==> config.mk <==
export PLATFORM = ihp-sg13g2
export DESIGN_NAME = stack_multi_sequencer
export DESIGN_NICKNAME = d
export VERILOG_FILES = /design/src/rtl/stack_multi_sequencer.sv
export SDC_FILE = /design/constraint.sdc
export NUM_CORES = 1
export LEC_CHECK = 0
export BUFFER_PORTS_ARGS = -buffer_cell sg13g2_buf_1
export CAP_MARGIN = 5
export CORE_ASPECT_RATIO = 0.5
export CORE_MARGIN = 24
export CORE_UTILIZATION = 45
export CTS_CLUSTER_DIAMETER = 40
export CTS_CLUSTER_SIZE = 8
export DETAILED_ROUTE_END_ITERATION = 10
export PLACE_DENSITY = 0.83
export SLEW_MARGIN = 10
export SYNTH_ARGS = -nofsm -noshare
export SYNTH_HDL_FRONTEND = slang
export SYNTH_SLANG_ARGS = --single-unit
export TNS_END_PERCENT = 20
==> constraint.sdc <==
create_clock -name clock -period 1.9 [get_ports clock]
set_input_delay 0.285 -clock clock [delete_from_list [all_inputs] [get_ports clock]]
set_output_delay 0.285 -clock clock [all_outputs]
set_load 0.01 [all_outputs]
==> src/rtl/stack_multi_sequencer.sv <==
// Multi-register push/pop sequencer: walks a register mask, adjusting the stack
// pointer through the register file and moving data over a req/ack memory port.
module stack_multi_sequencer #(
   parameter int DATA_WIDTH  = 32,
   parameter int INDEX_WIDTH = 4,
   parameter int REG_COUNT   = 16
) (
   input  logic                   clock,
   input  logic                   reset,
   input  logic                   start,
   input  logic                   op,
   input  logic [INDEX_WIDTH-1:0] sp_index,
   input  logic [REG_COUNT-1:0]   reg_mask,
   output logic                   busy,
   output logic                   done,
   output logic                   rf_write,
   output logic [INDEX_WIDTH-1:0] rf_write_index,
   output logic [DATA_WIDTH-1:0]  rf_write_data,
   output logic                   rf_inc,
   output logic                   rf_dec,
   output logic [INDEX_WIDTH-1:0] rf_incdec_index,
   output logic [INDEX_WIDTH-1:0] rf_read_a_index,
   input  logic [DATA_WIDTH-1:0]  rf_read_a_data,
   output logic [INDEX_WIDTH-1:0] rf_read_b_index,
   input  logic [DATA_WIDTH-1:0]  rf_read_b_data,
   output logic                   mem_req,
   output logic                   mem_write,
   output logic [DATA_WIDTH-1:0]  mem_addr,
   output logic [DATA_WIDTH-1:0]  mem_wdata,
   input  logic [DATA_WIDTH-1:0]  mem_rdata,
   input  logic                   mem_ack
);

   typedef enum logic [2:0] {StIdle, StDecSp, StMemWr, StMemRd, StDone} state_t;

   state_t                 state_q, state_d;
   logic                   op_q, op_d;
   logic [INDEX_WIDTH-1:0] sp_q, sp_d;
   logic [REG_COUNT-1:0]   mask_q, mask_d;
   logic [INDEX_WIDTH-1:0] cur;
   logic [REG_COUNT-1:0]   mask_clr;
   logic [REG_COUNT-1:0]   eff_mask;

   // SP is never part of the transfer set.
   assign eff_mask = reg_mask & ~(REG_COUNT'(1) << sp_index);
   assign mask_clr = mask_q & ~(REG_COUNT'(1) << cur);

   assign rf_incdec_index = sp_q;
   assign rf_read_a_index = sp_q;
   assign rf_read_b_index = cur;

   // Priority encode: highest remaining bit for push, lowest for pop.
   always_comb begin
      cur = '0;
      if (op_q) begin
         for (int i = REG_COUNT - 1; i >= 0; i--) begin
            if (mask_q[i]) cur = INDEX_WIDTH'(i);
         end
      end else begin
         for (int i = 0; i < REG_COUNT; i++) begin
            if (mask_q[i]) cur = INDEX_WIDTH'(i);
         end
      end
   end

   // State and operand registers.
   always_ff @(posedge clock) begin
      if (reset) begin
         state_q <= StIdle;
         op_q    <= 1'b0;
         sp_q    <= '0;
         mask_q  <= '0;
      end else begin
         state_q <= state_d;
         op_q    <= op_d;
         sp_q    <= sp_d;
         mask_q  <= mask_d;
      end
   end

   // Next-state and outputs; everything is forced quiet while reset is high so
   // no partial transfer or SP step lands on the reset edge.
   always_comb begin
      state_d        = state_q;
      op_d           = op_q;
      sp_d           = sp_q;
      mask_d         = mask_q;
      busy           = 1'b0;
      done           = 1'b0;
      rf_write       = 1'b0;
      rf_write_index = '0;
      rf_write_data  = '0;
      rf_inc         = 1'b0;
      rf_dec         = 1'b0;
      mem_req        = 1'b0;
      mem_write      = 1'b0;
      mem_addr       = '0;
      mem_wdata      = '0;
      if (!reset) begin
         busy = (state_q != StIdle);
         case (state_q)
            StIdle: begin
               if (start) begin
                  op_d   = op;
                  sp_d   = sp_index;
                  mask_d = eff_mask;
                  if (eff_mask == '0) state_d = StDone;
                  else if (op)        state_d = StMemRd;
                  else                state_d = StDecSp;
               end
            end
            StDecSp: begin
               rf_dec  = 1'b1;
               state_d = StMemWr;
            end
            StMemWr: begin
               mem_req   = 1'b1;
               mem_write = 1'b1;
               mem_addr  = rf_read_a_data;
               mem_wdata = rf_read_b_data;
               if (mem_ack) begin
                  mask_d  = mask_clr;
                  state_d = (mask_clr != '0) ? StDecSp : StDone;
               end
            end
            StMemRd: begin
               mem_req  = 1'b1;
               mem_addr = rf_read_a_data;
               if (mem_ack) begin
                  rf_write       = 1'b1;
                  rf_write_index = cur;
                  rf_write_data  = mem_rdata;
                  rf_inc         = 1'b1;
                  mask_d         = mask_clr;
                  state_d        = (mask_clr != '0) ? StMemRd : StDone;
               end
            end
            StDone: begin
               done    = 1'b1;
               state_d = StIdle;
            end
            default: state_d = StIdle;
         endcase
      end
   end

endmodule

=== Yosys cells after proc, flatten, opt, wreduce, memory -nomap -nowiden ===
Cells that the tools add are included.

* Bitwise gates (word level): 4
* Shift operators: 2
* Equality and inequality tests: 8
* Reduce and logical (&&, ||, !) cells: 9
* Multiplexer cells: 65

{| class="wikitable"
|+ Operators by type and width
! cell !! number
|-
| 2-to-1 mux 32 bit || 7
|-
| 2-to-1 mux 4 bit || 34
|-
| bitwise AND 16 bit || 2
|-
| 2-to-1 mux 16 bit || 2
|-
| NOT 16 bit || 2
|-
| case mux 16 bit (2 select lines) || 1
|-
| left shift 1 x 4 -> 16 bit (first input constant) || 2
|-
| 2-to-1 mux 3 bit || 6
|-
| zero test 16 bit || 1
|-
| nonzero test 16 bit || 1
|-
| 2-to-1 mux 1 bit || 13
|-
| case mux 3 bit (4 select lines) || 1
|-
| == test 3 x 2 -> 1 bit (second input constant) || 2
|-
| inequality test 2 bit (second input constant) || 3
|-
| AND reduction 3 bit || 2
|-
| == test 3 x 1 -> 1 bit (second input constant) || 1
|-
| == test 3 bit (second input constant) || 1
|-
| zero test 3 bit || 1
|-
| nonzero test 3 bit || 1
|-
| 2-to-1 mux 2 bit || 1
|-
| inequality test 2 x 1 -> 1 bit (second input constant) || 1
|-
| AND reduction 2 bit || 1
|-
| nonzero test 2 bit || 1
|-
| OR reduction 2 bit || 1
|}

* Output and inout port bits: 119
* Word-level logic and storage cells: 92
* Flip-flop bits (word level): 24

=== Logic depth before layout (Yosys ltp) ===
Gate-level depths: netlist (run 1).

* Word-level depth: 24
* Gate-level depth with buffers: 12
* Mapped depth without buffers: 10

=== Least setup slack after synthesis (run 1) ===
No wires, ideal clock.

* Path kind: flip-flop to flip-flop
* From: reg mask_q[11]
* To: reg state_q[2]
* Setup time: 0.127 ns
* Path slack: 0.190 ns
* Data arrival time: 1.583 ns
* Cell stages (with the launch flop): 11
* Buffers on the path: 1
* Cells stage by stage: dfrbpq_1 -> buf_16 -> nor4_2 -> a21oi_2 -> nor3_2 -> nand3_1 -> o21ai_1 -> and4_1 -> nand4_1 -> or4_1 -> o21ai_1

* Longest elaborated chain between the ends: 20

{| class="wikitable"
|+ RTL lines
! element !! line !! RTL
|-
| from (decl) || 39 || <nowiki>logic [REG_COUNT-1:0] mask_q, mask_d;</nowiki>
|-
| from (signal assigned) || 77 || <nowiki>mask_q <= mask_d;</nowiki>
|-
| 2-to-1 mux 4 bit (12 in series) || 57 || <nowiki>if (mask_q[i]) cur = INDEX_WIDTH'(i);</nowiki>
|-
| 2-to-1 mux 4 bit || 55 || <nowiki>if (op_q) begin</nowiki>
|-
| left shift 1 x 4 -> 16 bit || 46 || <nowiki>assign mask_clr = mask_q & ~(REG_COUNT'(1) << cur);</nowiki>
|-
| NOT 16 bit || 46 ||
|-
| bitwise AND 16 bit * || 46 ||
|-
| nonzero test 16 bit * || 123, 135 ||
|-
| 2-to-1 mux 3 bit (on tied branches) || 135, 123 ||
|-
| 2-to-1 mux 3 bit (on tied branches) || 129, 121 ||
|-
| case mux 3 bit (4 select lines) * || 101 || <nowiki>case (state_q)</nowiki>
|-
| to (signal assigned) || 69 || <nowiki>state_q <= StIdle;</nowiki>
|-
| to (signal assigned) || 74 || <nowiki>state_q <= state_d;</nowiki>
|-
| to (decl) || 36 || <nowiki>state_t state_q, state_d;</nowiki>
|}

Mark *: on every way between the ends. The rest lies on a longest branch, timed or not. The select of a mux whose other input is x is not followed.
A chain may end at the register's enable or synchronous reset.

=== Worst setup path after layout (run 1) ===
* From: reg mask_q[12]
* To: reg state_q[1]

* Longest elaborated chain between the ends: 21

{| class="wikitable"
|+ RTL lines
! element !! line !! RTL
|-
| 2-to-1 mux 4 bit (13 in series) || 57 ||
|-
| 2-to-1 mux 4 bit || 55 ||
|-
| left shift 1 x 4 -> 16 bit || 46 ||
|-
| NOT 16 bit || 46 ||
|-
| bitwise AND 16 bit * || 46 ||
|-
| nonzero test 16 bit * || 135 || <nowiki>state_d = (mask_clr != '0) ? StMemRd : StDone;</nowiki>
|-
| 2-to-1 mux 3 bit * || 135 ||
|-
| 2-to-1 mux 3 bit * || 129 || <nowiki>if (mem_ack) begin</nowiki>
|-
| case mux 3 bit (4 select lines) * || 101 ||
|}

Marked as above.

==> results.toml, run 1 <==
[status]
run_status = "complete, no violations"

[synthesis]
synth.area.top_cells = "dfrbpq_1 (22%), and2_1 (17%), o21ai_1 (7.9%)"
yosysTopAreaCell = "dfrbpq_1"
avgSynthCellArea_sq_um = 11.6
synth_seq_cells = 24
synth.most_common_cell = "and2_1"
dominantRegCellSynth = "dfrbpq_1"
netlist_instances = 466
synthTopCellsByCount = "and2_1 (103), o21ai_1 (47), a21oi_1 (41), nor2_1 (34), buf_1 (33)"
synth_cell_type_count = 33
yosys_warnings = 1
synth_top_area_share_pct = 21.7
netlist_area_sq_um = 5430
ys_seq_area_share_pct = 21.7

[pwr]
internal-power_mw = 2.07
combPwrFrac_pct = 64.5
p_leak_nw = 264
vdd_ir_drop_max_v = 0.0138
powerDensity_nw_per_um2 = 529
p_seq_share_pct = 27.5
p_switching_mw = 1.80
finalPower_mw = 3.87
clkPwrFrac_pct = 8.0
p_sw_share_pct = 46.5

[die]
ios = 240
die_w_um = 203
start_util_pct = 48.8
fp.coreArea_sq_um = 11100
tap_cells = 0
die_h_um = 126
rows = 19
die_area_sq_um = 25600

[layout]
antenna_cells = 0
area_growth_pct = 35.0
finalNonFillerCells = 748
layout.nets = 871
fillers = 657
drive_gt1_share_pct = 4.41

[critical_path]
crit-reg2reg-launch = "mask_q[12]$_SDFFE_PP0P_"
ff2ff_setup_slack_ns = 0.004
ff2ff_path_depth = 11
cp_slowest_stage_delay_ns = 0.25
critical_path_required_ns = 1.92
critPathLaunchType = "register"
cp_num_buf_inv = 2
crit_family = "simple AND/OR/NAND/NOR gates"
criticalPathCategory = "register to register"
crit_chain = "or2_1 > o21ai_1 > a22oi_1 > and2_2 > buf_1 > nand3b_1 > a22oi_1 > nand4_1 > buf_1 > nor4_2 > a21oi_1"
crit_path_start = "mask_q[12]$_SDFFE_PP0P_"
crit_cells = 11
crit_end = "state_q[1]$_SDFFE_PP0P_"
cp-end-kind = "register"
cp_max_fo = 6
worstPathArrival_ns = 1.91
slowest_stage = "dfrbpq_1"
timing.rr.end = "state_q[1]$_SDFFE_PP0P_"

[drt]
vias = 4154
routed_wl_um = 22100
routed_via_density = 5.55
metal2_length_um = 9620
ant_nets = 0
drt_iter0_drc = 306
drc = 0
wl_metal3_um = 11400
route.metal4.wl_um = 1040
drt_first_pass_iters = 5
wire_per_inst_um = 29.5

[sta]
fin_setup_tns_ns = 0
max_freq_mhz = 528
slew_headroom_pct = 83.8
timing.final.crit_share_pct = 99.8
hold_viol = 0
min_period_ns = 1.90
drv_fanout = 0
rsz0062_at_grt = "yes"
setup_viol = 0
drv_slew = 0
tightest_slew_ns = 0.405
fin_worst_skew_ns = 0.00136

[flow_run]
max_cap_viol_count = 0

[placement]
placed_cells = 726
place_congestion = 0.815
hpwl_um = 19600
portBuffers = 239

[clock_network]
clock_latency_ns = 0.14
root_buffer = "buf_8"
clk_pin_slew_worst_paths_ns = 0.03
ctsHoldBuffers = 0
cts_made_buffers = 5
cts.sinks = 24
cts_max_level = 2
cts.path.max_buffers = 2
cts_tree = "built"

[hold_path]
min_path_cells = 2
hp-class = "register to register"

[global_route]
grt_pass1_vias = 3827
grt_usage_pct = 10.9
grt_max_degree = 9
grt_overflow = 0
grt_pass1_wl_um = 30800
antenna_found_initial = 0
==> cell type report <==
cell class                      instances  area (sq um)  share of cell area [%]
Multi-Input combinational cell        363          3470                    47.3
Inverter                               23           129                    1.76
Tie cell                               24           174                    2.38
Sequential cell                        24          1190                    16.2
Timing Repair Buffer                  309          2250                    30.7
Clock buffer                            5           118                    1.61
==> logic make-up after synthesis <==
family | Yosys count | share of synthesized area (%)
simple gates | 248 | 42.5
compound gates | 113 | 20.2
other cells | 1 | 0.134
buf+inv | 78 | 14.8
mux | 2 | 0.669
flops | 24 | 21.7
==> power by group through the flow <==
stage | Sequential (mW) | Clock, mW | Combinational, mW
floorplan | 0.948 | 0 | 1.88
global placement | 1.05 | 0 | 2.20
detailed placement | 1.05 | 0 | 2.24
CTS | 1.05 | 0.313 | 2.27
global route | 1.08 | 0.333 | 2.75
finish | 1.07 | 0.309 | 2.50
==> metal layers <==
layer / vias up / part of all wire [%] / track usage (%)
Metal3: 193 / 52 / 19.7
Metal2: 1840 / 44 / 24.1
Metal4: 2 / 4.7 / 0.175
Metal1: 2119 / - / -
Metal5: - / 0.041 / 0
==> flip-flops by register name, summed over array words and instances, names as in the netlist <==
name,cells
mask_q,16
rf_incdec_index,4
state_q,3
op_q,1
==> worst register-to-register path, stage by stage (launching register included) <==
cell      delay [ns]
dfrbpq_1        0.25
or2_1           0.15
o21ai_1         0.09
a22oi_1         0.22
and2_2          0.20
buf_1           0.10
nand3b_1        0.12
a22oi_1         0.12
nand4_1         0.18
buf_1           0.12
nor4_2          0.12
a21oi_1         0.09
==> layout by cell type (no fill, tap or decap), types with 4 or more instances in the layout <==
master	netlist	final
buf_1	33	305
and2_1	103	102
o21ai_1	47	47
a21oi_1	41	40
nor2_1	34	33
nand3_1	24	24
tiehi	1	24
inv_1	22	21
nand2_1	22	21
dfrbpq_1	24	16
a22oi_1	15	15
nand2b_1	14	14
nor2b_1	9	9
nand4_1	8	8
dfrbpq_2	0	8
nor4_2	6	7
or2_1	6	6
nor4_1	7	6
a21o_1	5	5
buf_8	7	5
nor3_1	4	4
a221oi_1	4	4
buf_2	1	4
==> worst min path at each step <==
stage / startpoint / to
floorplan: mask_q[0]$_SDFFE_PP0P_ / mask_q[0]$_SDFFE_PP0P_
finish: rf_incdec_index[0]$_SDFFE_PP0P_ / rf_incdec_index[0]$_SDFFE_PP0P_
global route: rf_incdec_index[0]$_SDFFE_PP0P_ / rf_incdec_index[0]$_SDFFE_PP0P_
CTS: rf_incdec_index[0]$_SDFFE_PP0P_ / rf_incdec_index[0]$_SDFFE_PP0P_
detailed placement: rf_incdec_index[0]$_SDFFE_PP0P_ / rf_incdec_index[0]$_SDFFE_PP0P_
global placement: rf_incdec_index[0]$_SDFFE_PP0P_ / rf_incdec_index[0]$_SDFFE_PP0P_
==> stage by stage <==
stage | cell area (sq um) | hold WS (ns) | utilization (%) | setup slack [ns]
2_1_floorplan | 5600 | 0.319 | - | 0.190
3_3_place_gp | 7040 | 0.306 | 63.2 | 0.0803
3_5_place_dp | 7040 | 0.310 | 63.2 | -0.00525
4_1_cts | 7160 | 0.318 | 64.3 | -0.00313
5_1_grt | 7330 | 0.347 | 65.8 | -0.0763
6_report | 7330 | 0.317 | 65.8 | 0.00437
==> repair_timing <==
action | CTS | global route
cloned | 0 | 0
pin swaps | 2 | 15
endpoints found under the setup margin | 2 | 10
setup buffers | 0 | 17
resized for setup | 1 | 14
No activity file was read; power rests on OpenSTA's default activity.
==> inputs of run 2 (changes only) <==
Settings changed: REMOVE_ABC_BUFFERS set to 1.
==> results.toml, run 2 (synthesis results as in run 1) <==
[critical_path]
ff2ff_setup_slack_ns = 0.04
crit_cells = 10
ff2ff_path_depth = 10
slowest_stage = "dfrbpq_2"
cp_max_fo = 8
crit_chain = "or2_1 > nor4_2 > a22oi_1 > buf_1 > a21o_1 > o21ai_1 > and4_1 > nand4_1 > or4_1 > o21ai_1"
crit_end = "state_q[2]$_SDFFE_PP0P_"
cpMostUsedCell = "o21ai_1"
criticalPathCategory = "register to register"
cp-end-kind = "register"
critical_path_required_ns = 1.92
cp_slowest_stage_delay_ns = 0.23
worstPathArrival_ns = 1.88
crit_family = "simple AND/OR/NAND/NOR gates"
critPathLaunchType = "register"
timing.rr.end = "state_q[2]$_SDFFE_PP0P_"
crit-reg2reg-launch = "mask_q[5]$_SDFFE_PP0P_"
crit_path_start = "mask_q[5]$_SDFFE_PP0P_"
cp_num_buf_inv = 1

[sta]
max_freq_mhz = 536
tightest_slew_ns = 0.536
min_period_ns = 1.86
slew_headroom_pct = 78.6
fin_worst_skew_ns = 0.00298
setup_viol = 0
drv_fanout = 0
drv_slew = 0
timing.final.crit_share_pct = 98.1
hold_viol = 0

[clock_network]
cts.sinks = 24
root_buffer = "buf_8"
ctsHoldBuffers = 0
cts.path.max_buffers = 2
clock_latency_ns = 0.14
cts_max_level = 2
cts_tree = "built"
cts_made_buffers = 5
clk_pin_slew_worst_paths_ns = 0.03

[global_route]
grt_max_degree = 9
grt_overflow = 0
antenna_found_initial = 0
grt_pass1_vias = 3853
grt_usage_pct = 10.8
grt_pass1_wl_um = 30800

[layout]
multi_input_area_sq_um = 3480
register_area_sq_um = 1190
antenna_cells = 0
layout_common_cells = "buf_1 (302), and2_1 (102), o21ai_1 (47)"
regMostFlops = "mask_q"
finalNonFillerCells = 745
final_common_cell = "buf_1"
design_area_sq_um = 7320
utilization_pct = 65.7
fillers = 640
layout.nets = 868
largest_reg_flops = 16
drive_gt1_share_pct = 4.30
area_growth_pct = 34.8

[placement]
placed_area_sq_um = 7070
portBuffers = 239
placed_cells = 731
place_congestion = 0.779
hpwl_um = 19800

[drt]
ant_nets = 0
vias = 4273
wire_per_inst_um = 30.0
routed_via_density = 5.74
routed_wl_um = 22400
drc = 0
drt_iter0_drc = 319
drt_first_pass_iters = 4

[pwr]
p_leak_nw = 268
powerDensity_nw_per_um2 = 521
finalPower_mw = 3.81
vdd_ir_drop_max_v = 0.00966

[hold_path]
hp-class = "register to register"
min_path_cells = 2

[die]
tap_cells = 0
rows = 19
die_h_um = 126
start_util_pct = 48.8
die_area_sq_um = 25600
fp.coreArea_sq_um = 11100
ios = 240
die_w_um = 203

[status]
run_status = "complete, no violations"

[flow_run]
max_cap_viol_count = 0
## run 2: tightest hold or removal path, cell delays in order (launching register included)
cell and delay [ns]:
dfrbpq_1 0.18, o21ai_1 0.05, a21oi_1 0.06
## run 2: worst min-delay path by stage
stage                                    startpoint                         endpoint  slack, ns
floorplan                    mask_q[0]$_SDFFE_PP0P_           mask_q[0]$_SDFFE_PP0P_       0.31
global placement    rf_incdec_index[0]$_SDFFE_PP0P_  rf_incdec_index[0]$_SDFFE_PP0P_       0.31
detailed placement  rf_incdec_index[0]$_SDFFE_PP0P_  rf_incdec_index[0]$_SDFFE_PP0P_       0.31
CTS                 rf_incdec_index[0]$_SDFFE_PP0P_  rf_incdec_index[0]$_SDFFE_PP0P_       0.32
global route        rf_incdec_index[0]$_SDFFE_PP0P_  rf_incdec_index[0]$_SDFFE_PP0P_       0.34
finish              rf_incdec_index[0]$_SDFFE_PP0P_  rf_incdec_index[0]$_SDFFE_PP0P_       0.32
## run 2: power breakdown
part	total (mW)	internal (mW)	switching [mW]
Combinational	2.43	0.930	1.50
Sequential	1.06	0.903	0.160
Clock	0.321	0.194	0.126
## run 2: routing by layer
layer | vias up | wire length, um | global-route usage [%]
Metal4 | 7 | 1170 | 0.349
Metal5 | - | 111 | 0.149
Metal1 | 2111 | - | -
Metal3 | 214 | 11100 | 18.8
Metal2 | 1941 | 9980 | 24.6
## run 2: metrics by stage
stage / TNS (ns) / hold WS, ns / setup WS (ns)
after floorplan: -17.20 / 0.312 / -0.497
after global placement: 0 / 0.305 / 0.0859
after detailed placement: 0 / 0.310 / 0.0376
after CTS: 0 / 0.318 / 0.00537
after global routing: -0.172 / 0.341 / -0.0676
final: 0 / 0.323 / 0.0356
## run 2: repair_timing
action / 4_1_cts / 5_1_grt
gates resized for setup: 0 / 16
setup buffers: 0 / 10
endpoints found under the setup margin: 0 / 26
## run 2: final cells by class
type,instances,area share (%)
clock buffer,5,1.61
multi-input combinational,363,47.5
tie,24,2.38
inverter,23,1.74
sequential,24,16.2
timing repair buffer,306,30.5
==> inputs of run 3 (changes only) <==
Clock period 1.9 ns to 1.75 ns, I/O delays scaled along.
==> results.toml, run 3 (synthesis results as in run 1) <==
[drt]
routed_via_density = 5.69
drc = 0
vias = 4442
route.metal4.wl_um = 1290
routed_wl_um = 23100
metal2_length_um = 10400
wl_metal3_um = 11300
drt_iter0_drc = 376
wire_per_inst_um = 29.6
drt_first_pass_iters = 4
ant_nets = 0

[clock_network]
cts.sinks = 24
cts_made_buffers = 5
clk_pin_slew_worst_paths_ns = 0.03
clock_latency_ns = 0.14
cts.path.max_buffers = 2
cts_tree = "built"
cts_max_level = 2
root_buffer = "buf_8"

[sta]
slew_headroom_pct = 85.7
fin_worst_skew_ns = 0.00373
timing.final.crit_share_pct = 109
tightest_slew_ns = 0.359
fin_ws_ns = -0.162
min_period_ns = 1.91
drv_slew = 0
drv_fanout = 0
hold_viol = 0
setup_viol = 4
max_freq_mhz = 523
hold_ws_ns = 0.320
rsz0062_at_grt = "yes"

[critical_path]
cp-end-kind = "register"
criticalPathCategory = "register to register"
cp_max_fo = 6
cp_slowest_stage_delay_ns = 0.25
slowest_stage = "dfrbpq_1"
worstPathArrival_ns = 1.92
crit_chain = "nand2b_1 > a21oi_1 > nor4_2 > a221oi_1 > buf_1 > buf_1 > o21ai_1 > and4_1 > nand4_1 > buf_2 > nor4_2 > a21oi_1"
critical_path_required_ns = 1.76
critPathLaunchType = "register"

[global_route]
grt_max_degree = 9
antenna_found_initial = 0
grt_usage_pct = 11.4
grt_pass1_wl_um = 32400
grt_overflow = 0
grt_pass1_vias = 4095

[die]
tap_cells = 0
fp.coreArea_sq_um = 11100
start_util_pct = 48.8
die_w_um = 203
rows = 19
die_area_sq_um = 25600
ios = 240
die_h_um = 126

[flow_run]
max_cap_viol_count = 0

[pwr]
p_switching_mw = 2.11
powerDensity_nw_per_um2 = 592
p_seq_share_pct = 24.5
clkPwrFrac_pct = 7.6
combPwrFrac_pct = 67.9
p_sw_share_pct = 46.5
internal-power_mw = 2.43
p_leak_nw = 254
vdd_ir_drop_max_v = 0.0115

[placement]
hpwl_um = 20400
place_congestion = 0.790
portBuffers = 239
pre_cts_ws_ns = -0.0925

[layout]
multi_input_area_sq_um = 3500
fillers = 600
drive_gt1_share_pct = 6.02
regMostFlops = "mask_q"
antenna_cells = 0
layout_common_cells = "buf_1 (323), and2_1 (102), o21ai_1 (47)"
largest_reg_flops = 16
area_growth_pct = 41.0
final_common_cell = "buf_1"
layout.nets = 904
register_area_sq_um = 1180

[status]
violations = "setup timing"
run_status = "finished, violations left"

[hold_path]
hp-class = "register to register"
[run 3: stage by stage]
| stage | utilization (%) | cells | power [mW] | TNS, ns | cell area [sq um] |
|---|---|---|---|---|---|
| 5_1_grt | 68.7 | 781 | 4.84 | -1.13 | 7650 |
| 4_1_cts | 67.6 | 775 | 4.26 | 0 | 7530 |
| 6_report | 68.7 | 781 | 4.53 | -0.444 | 7650 |
| 2_1_floorplan | - | 434 | 2.65 | -22.83 | 4920 |
| 3_5_place_dp | 65.6 | 759 | 3.77 | -0.174 | 7310 |
| 3_3_place_gp | 65.6 | 759 | 3.70 | -0.00726 | 7310 |
[run 3: layer usage]
layer,track usage (%),share of wire (%),up-vias
Metal5,0.284,0.68,-
Metal4,0.593,5.6,6
Metal3,19.2,49,245
Metal2,26.3,45,1996
Metal1,-,-,2195
[run 3: power by group through the flow]
stage	Clock, mW	Combinational, mW	Sequential, mW
4_1_cts	0.344	2.82	1.10
5_1_grt	0.363	3.34	1.13
3_5_place_dp	0	2.67	1.10
3_3_place_gp	0	2.60	1.09
2_1_floorplan	0	1.54	1.11
6_report	0.345	3.08	1.11
[run 3: worst max-delay path: cells and delay by family (launching register included)]
kind | cells | cell delay, ns
and+or+nand+nor | 5 | 0.71
DFF | 1 | 0.25
buffers and inverters | 3 | 0.33
AOI/OAI and AO/OA | 4 | 0.50
[run 3: final timing paths]
kind | startpoint | endpoint | slack [ns] | depth (start not counted)
max reg2reg | mask_q[7]$_SDFFE_PP0P_ | state_q[1]$_SDFFE_PP0P_ | -0.16 | 12
min | rf_incdec_index[0]$_SDFFE_PP0P_ | rf_incdec_index[0]$_SDFFE_PP0P_ | 0.32 | 2
max | mask_q[7]$_SDFFE_PP0P_ | state_q[1]$_SDFFE_PP0P_ | -0.16 | 12
min reg2reg | rf_incdec_index[0]$_SDFFE_PP0P_ | rf_incdec_index[0]$_SDFFE_PP0P_ | 0.32 | 2
[run 3: final cells by class]
| class | instances | share of cell area [%] |
|---|---|---|
| inverters | 23 | 1.66 |
| flip-flops and latches | 24 | 15.5 |
| tie cells | 24 | 2.28 |
| repair buffers | 342 | 33.4 |
| clock buffers | 5 | 1.54 |
| multi-input cells | 363 | 45.7 |
[run 3: timing repair]
item / in CTS / in global routing
endpoints found under the setup margin: 3 / 47
setup buffers: 11 / 7
cloned: 0 / 0
resized for setup: 4 / 19
hold buffers: 0 / 0
pin swaps: 14 / 20
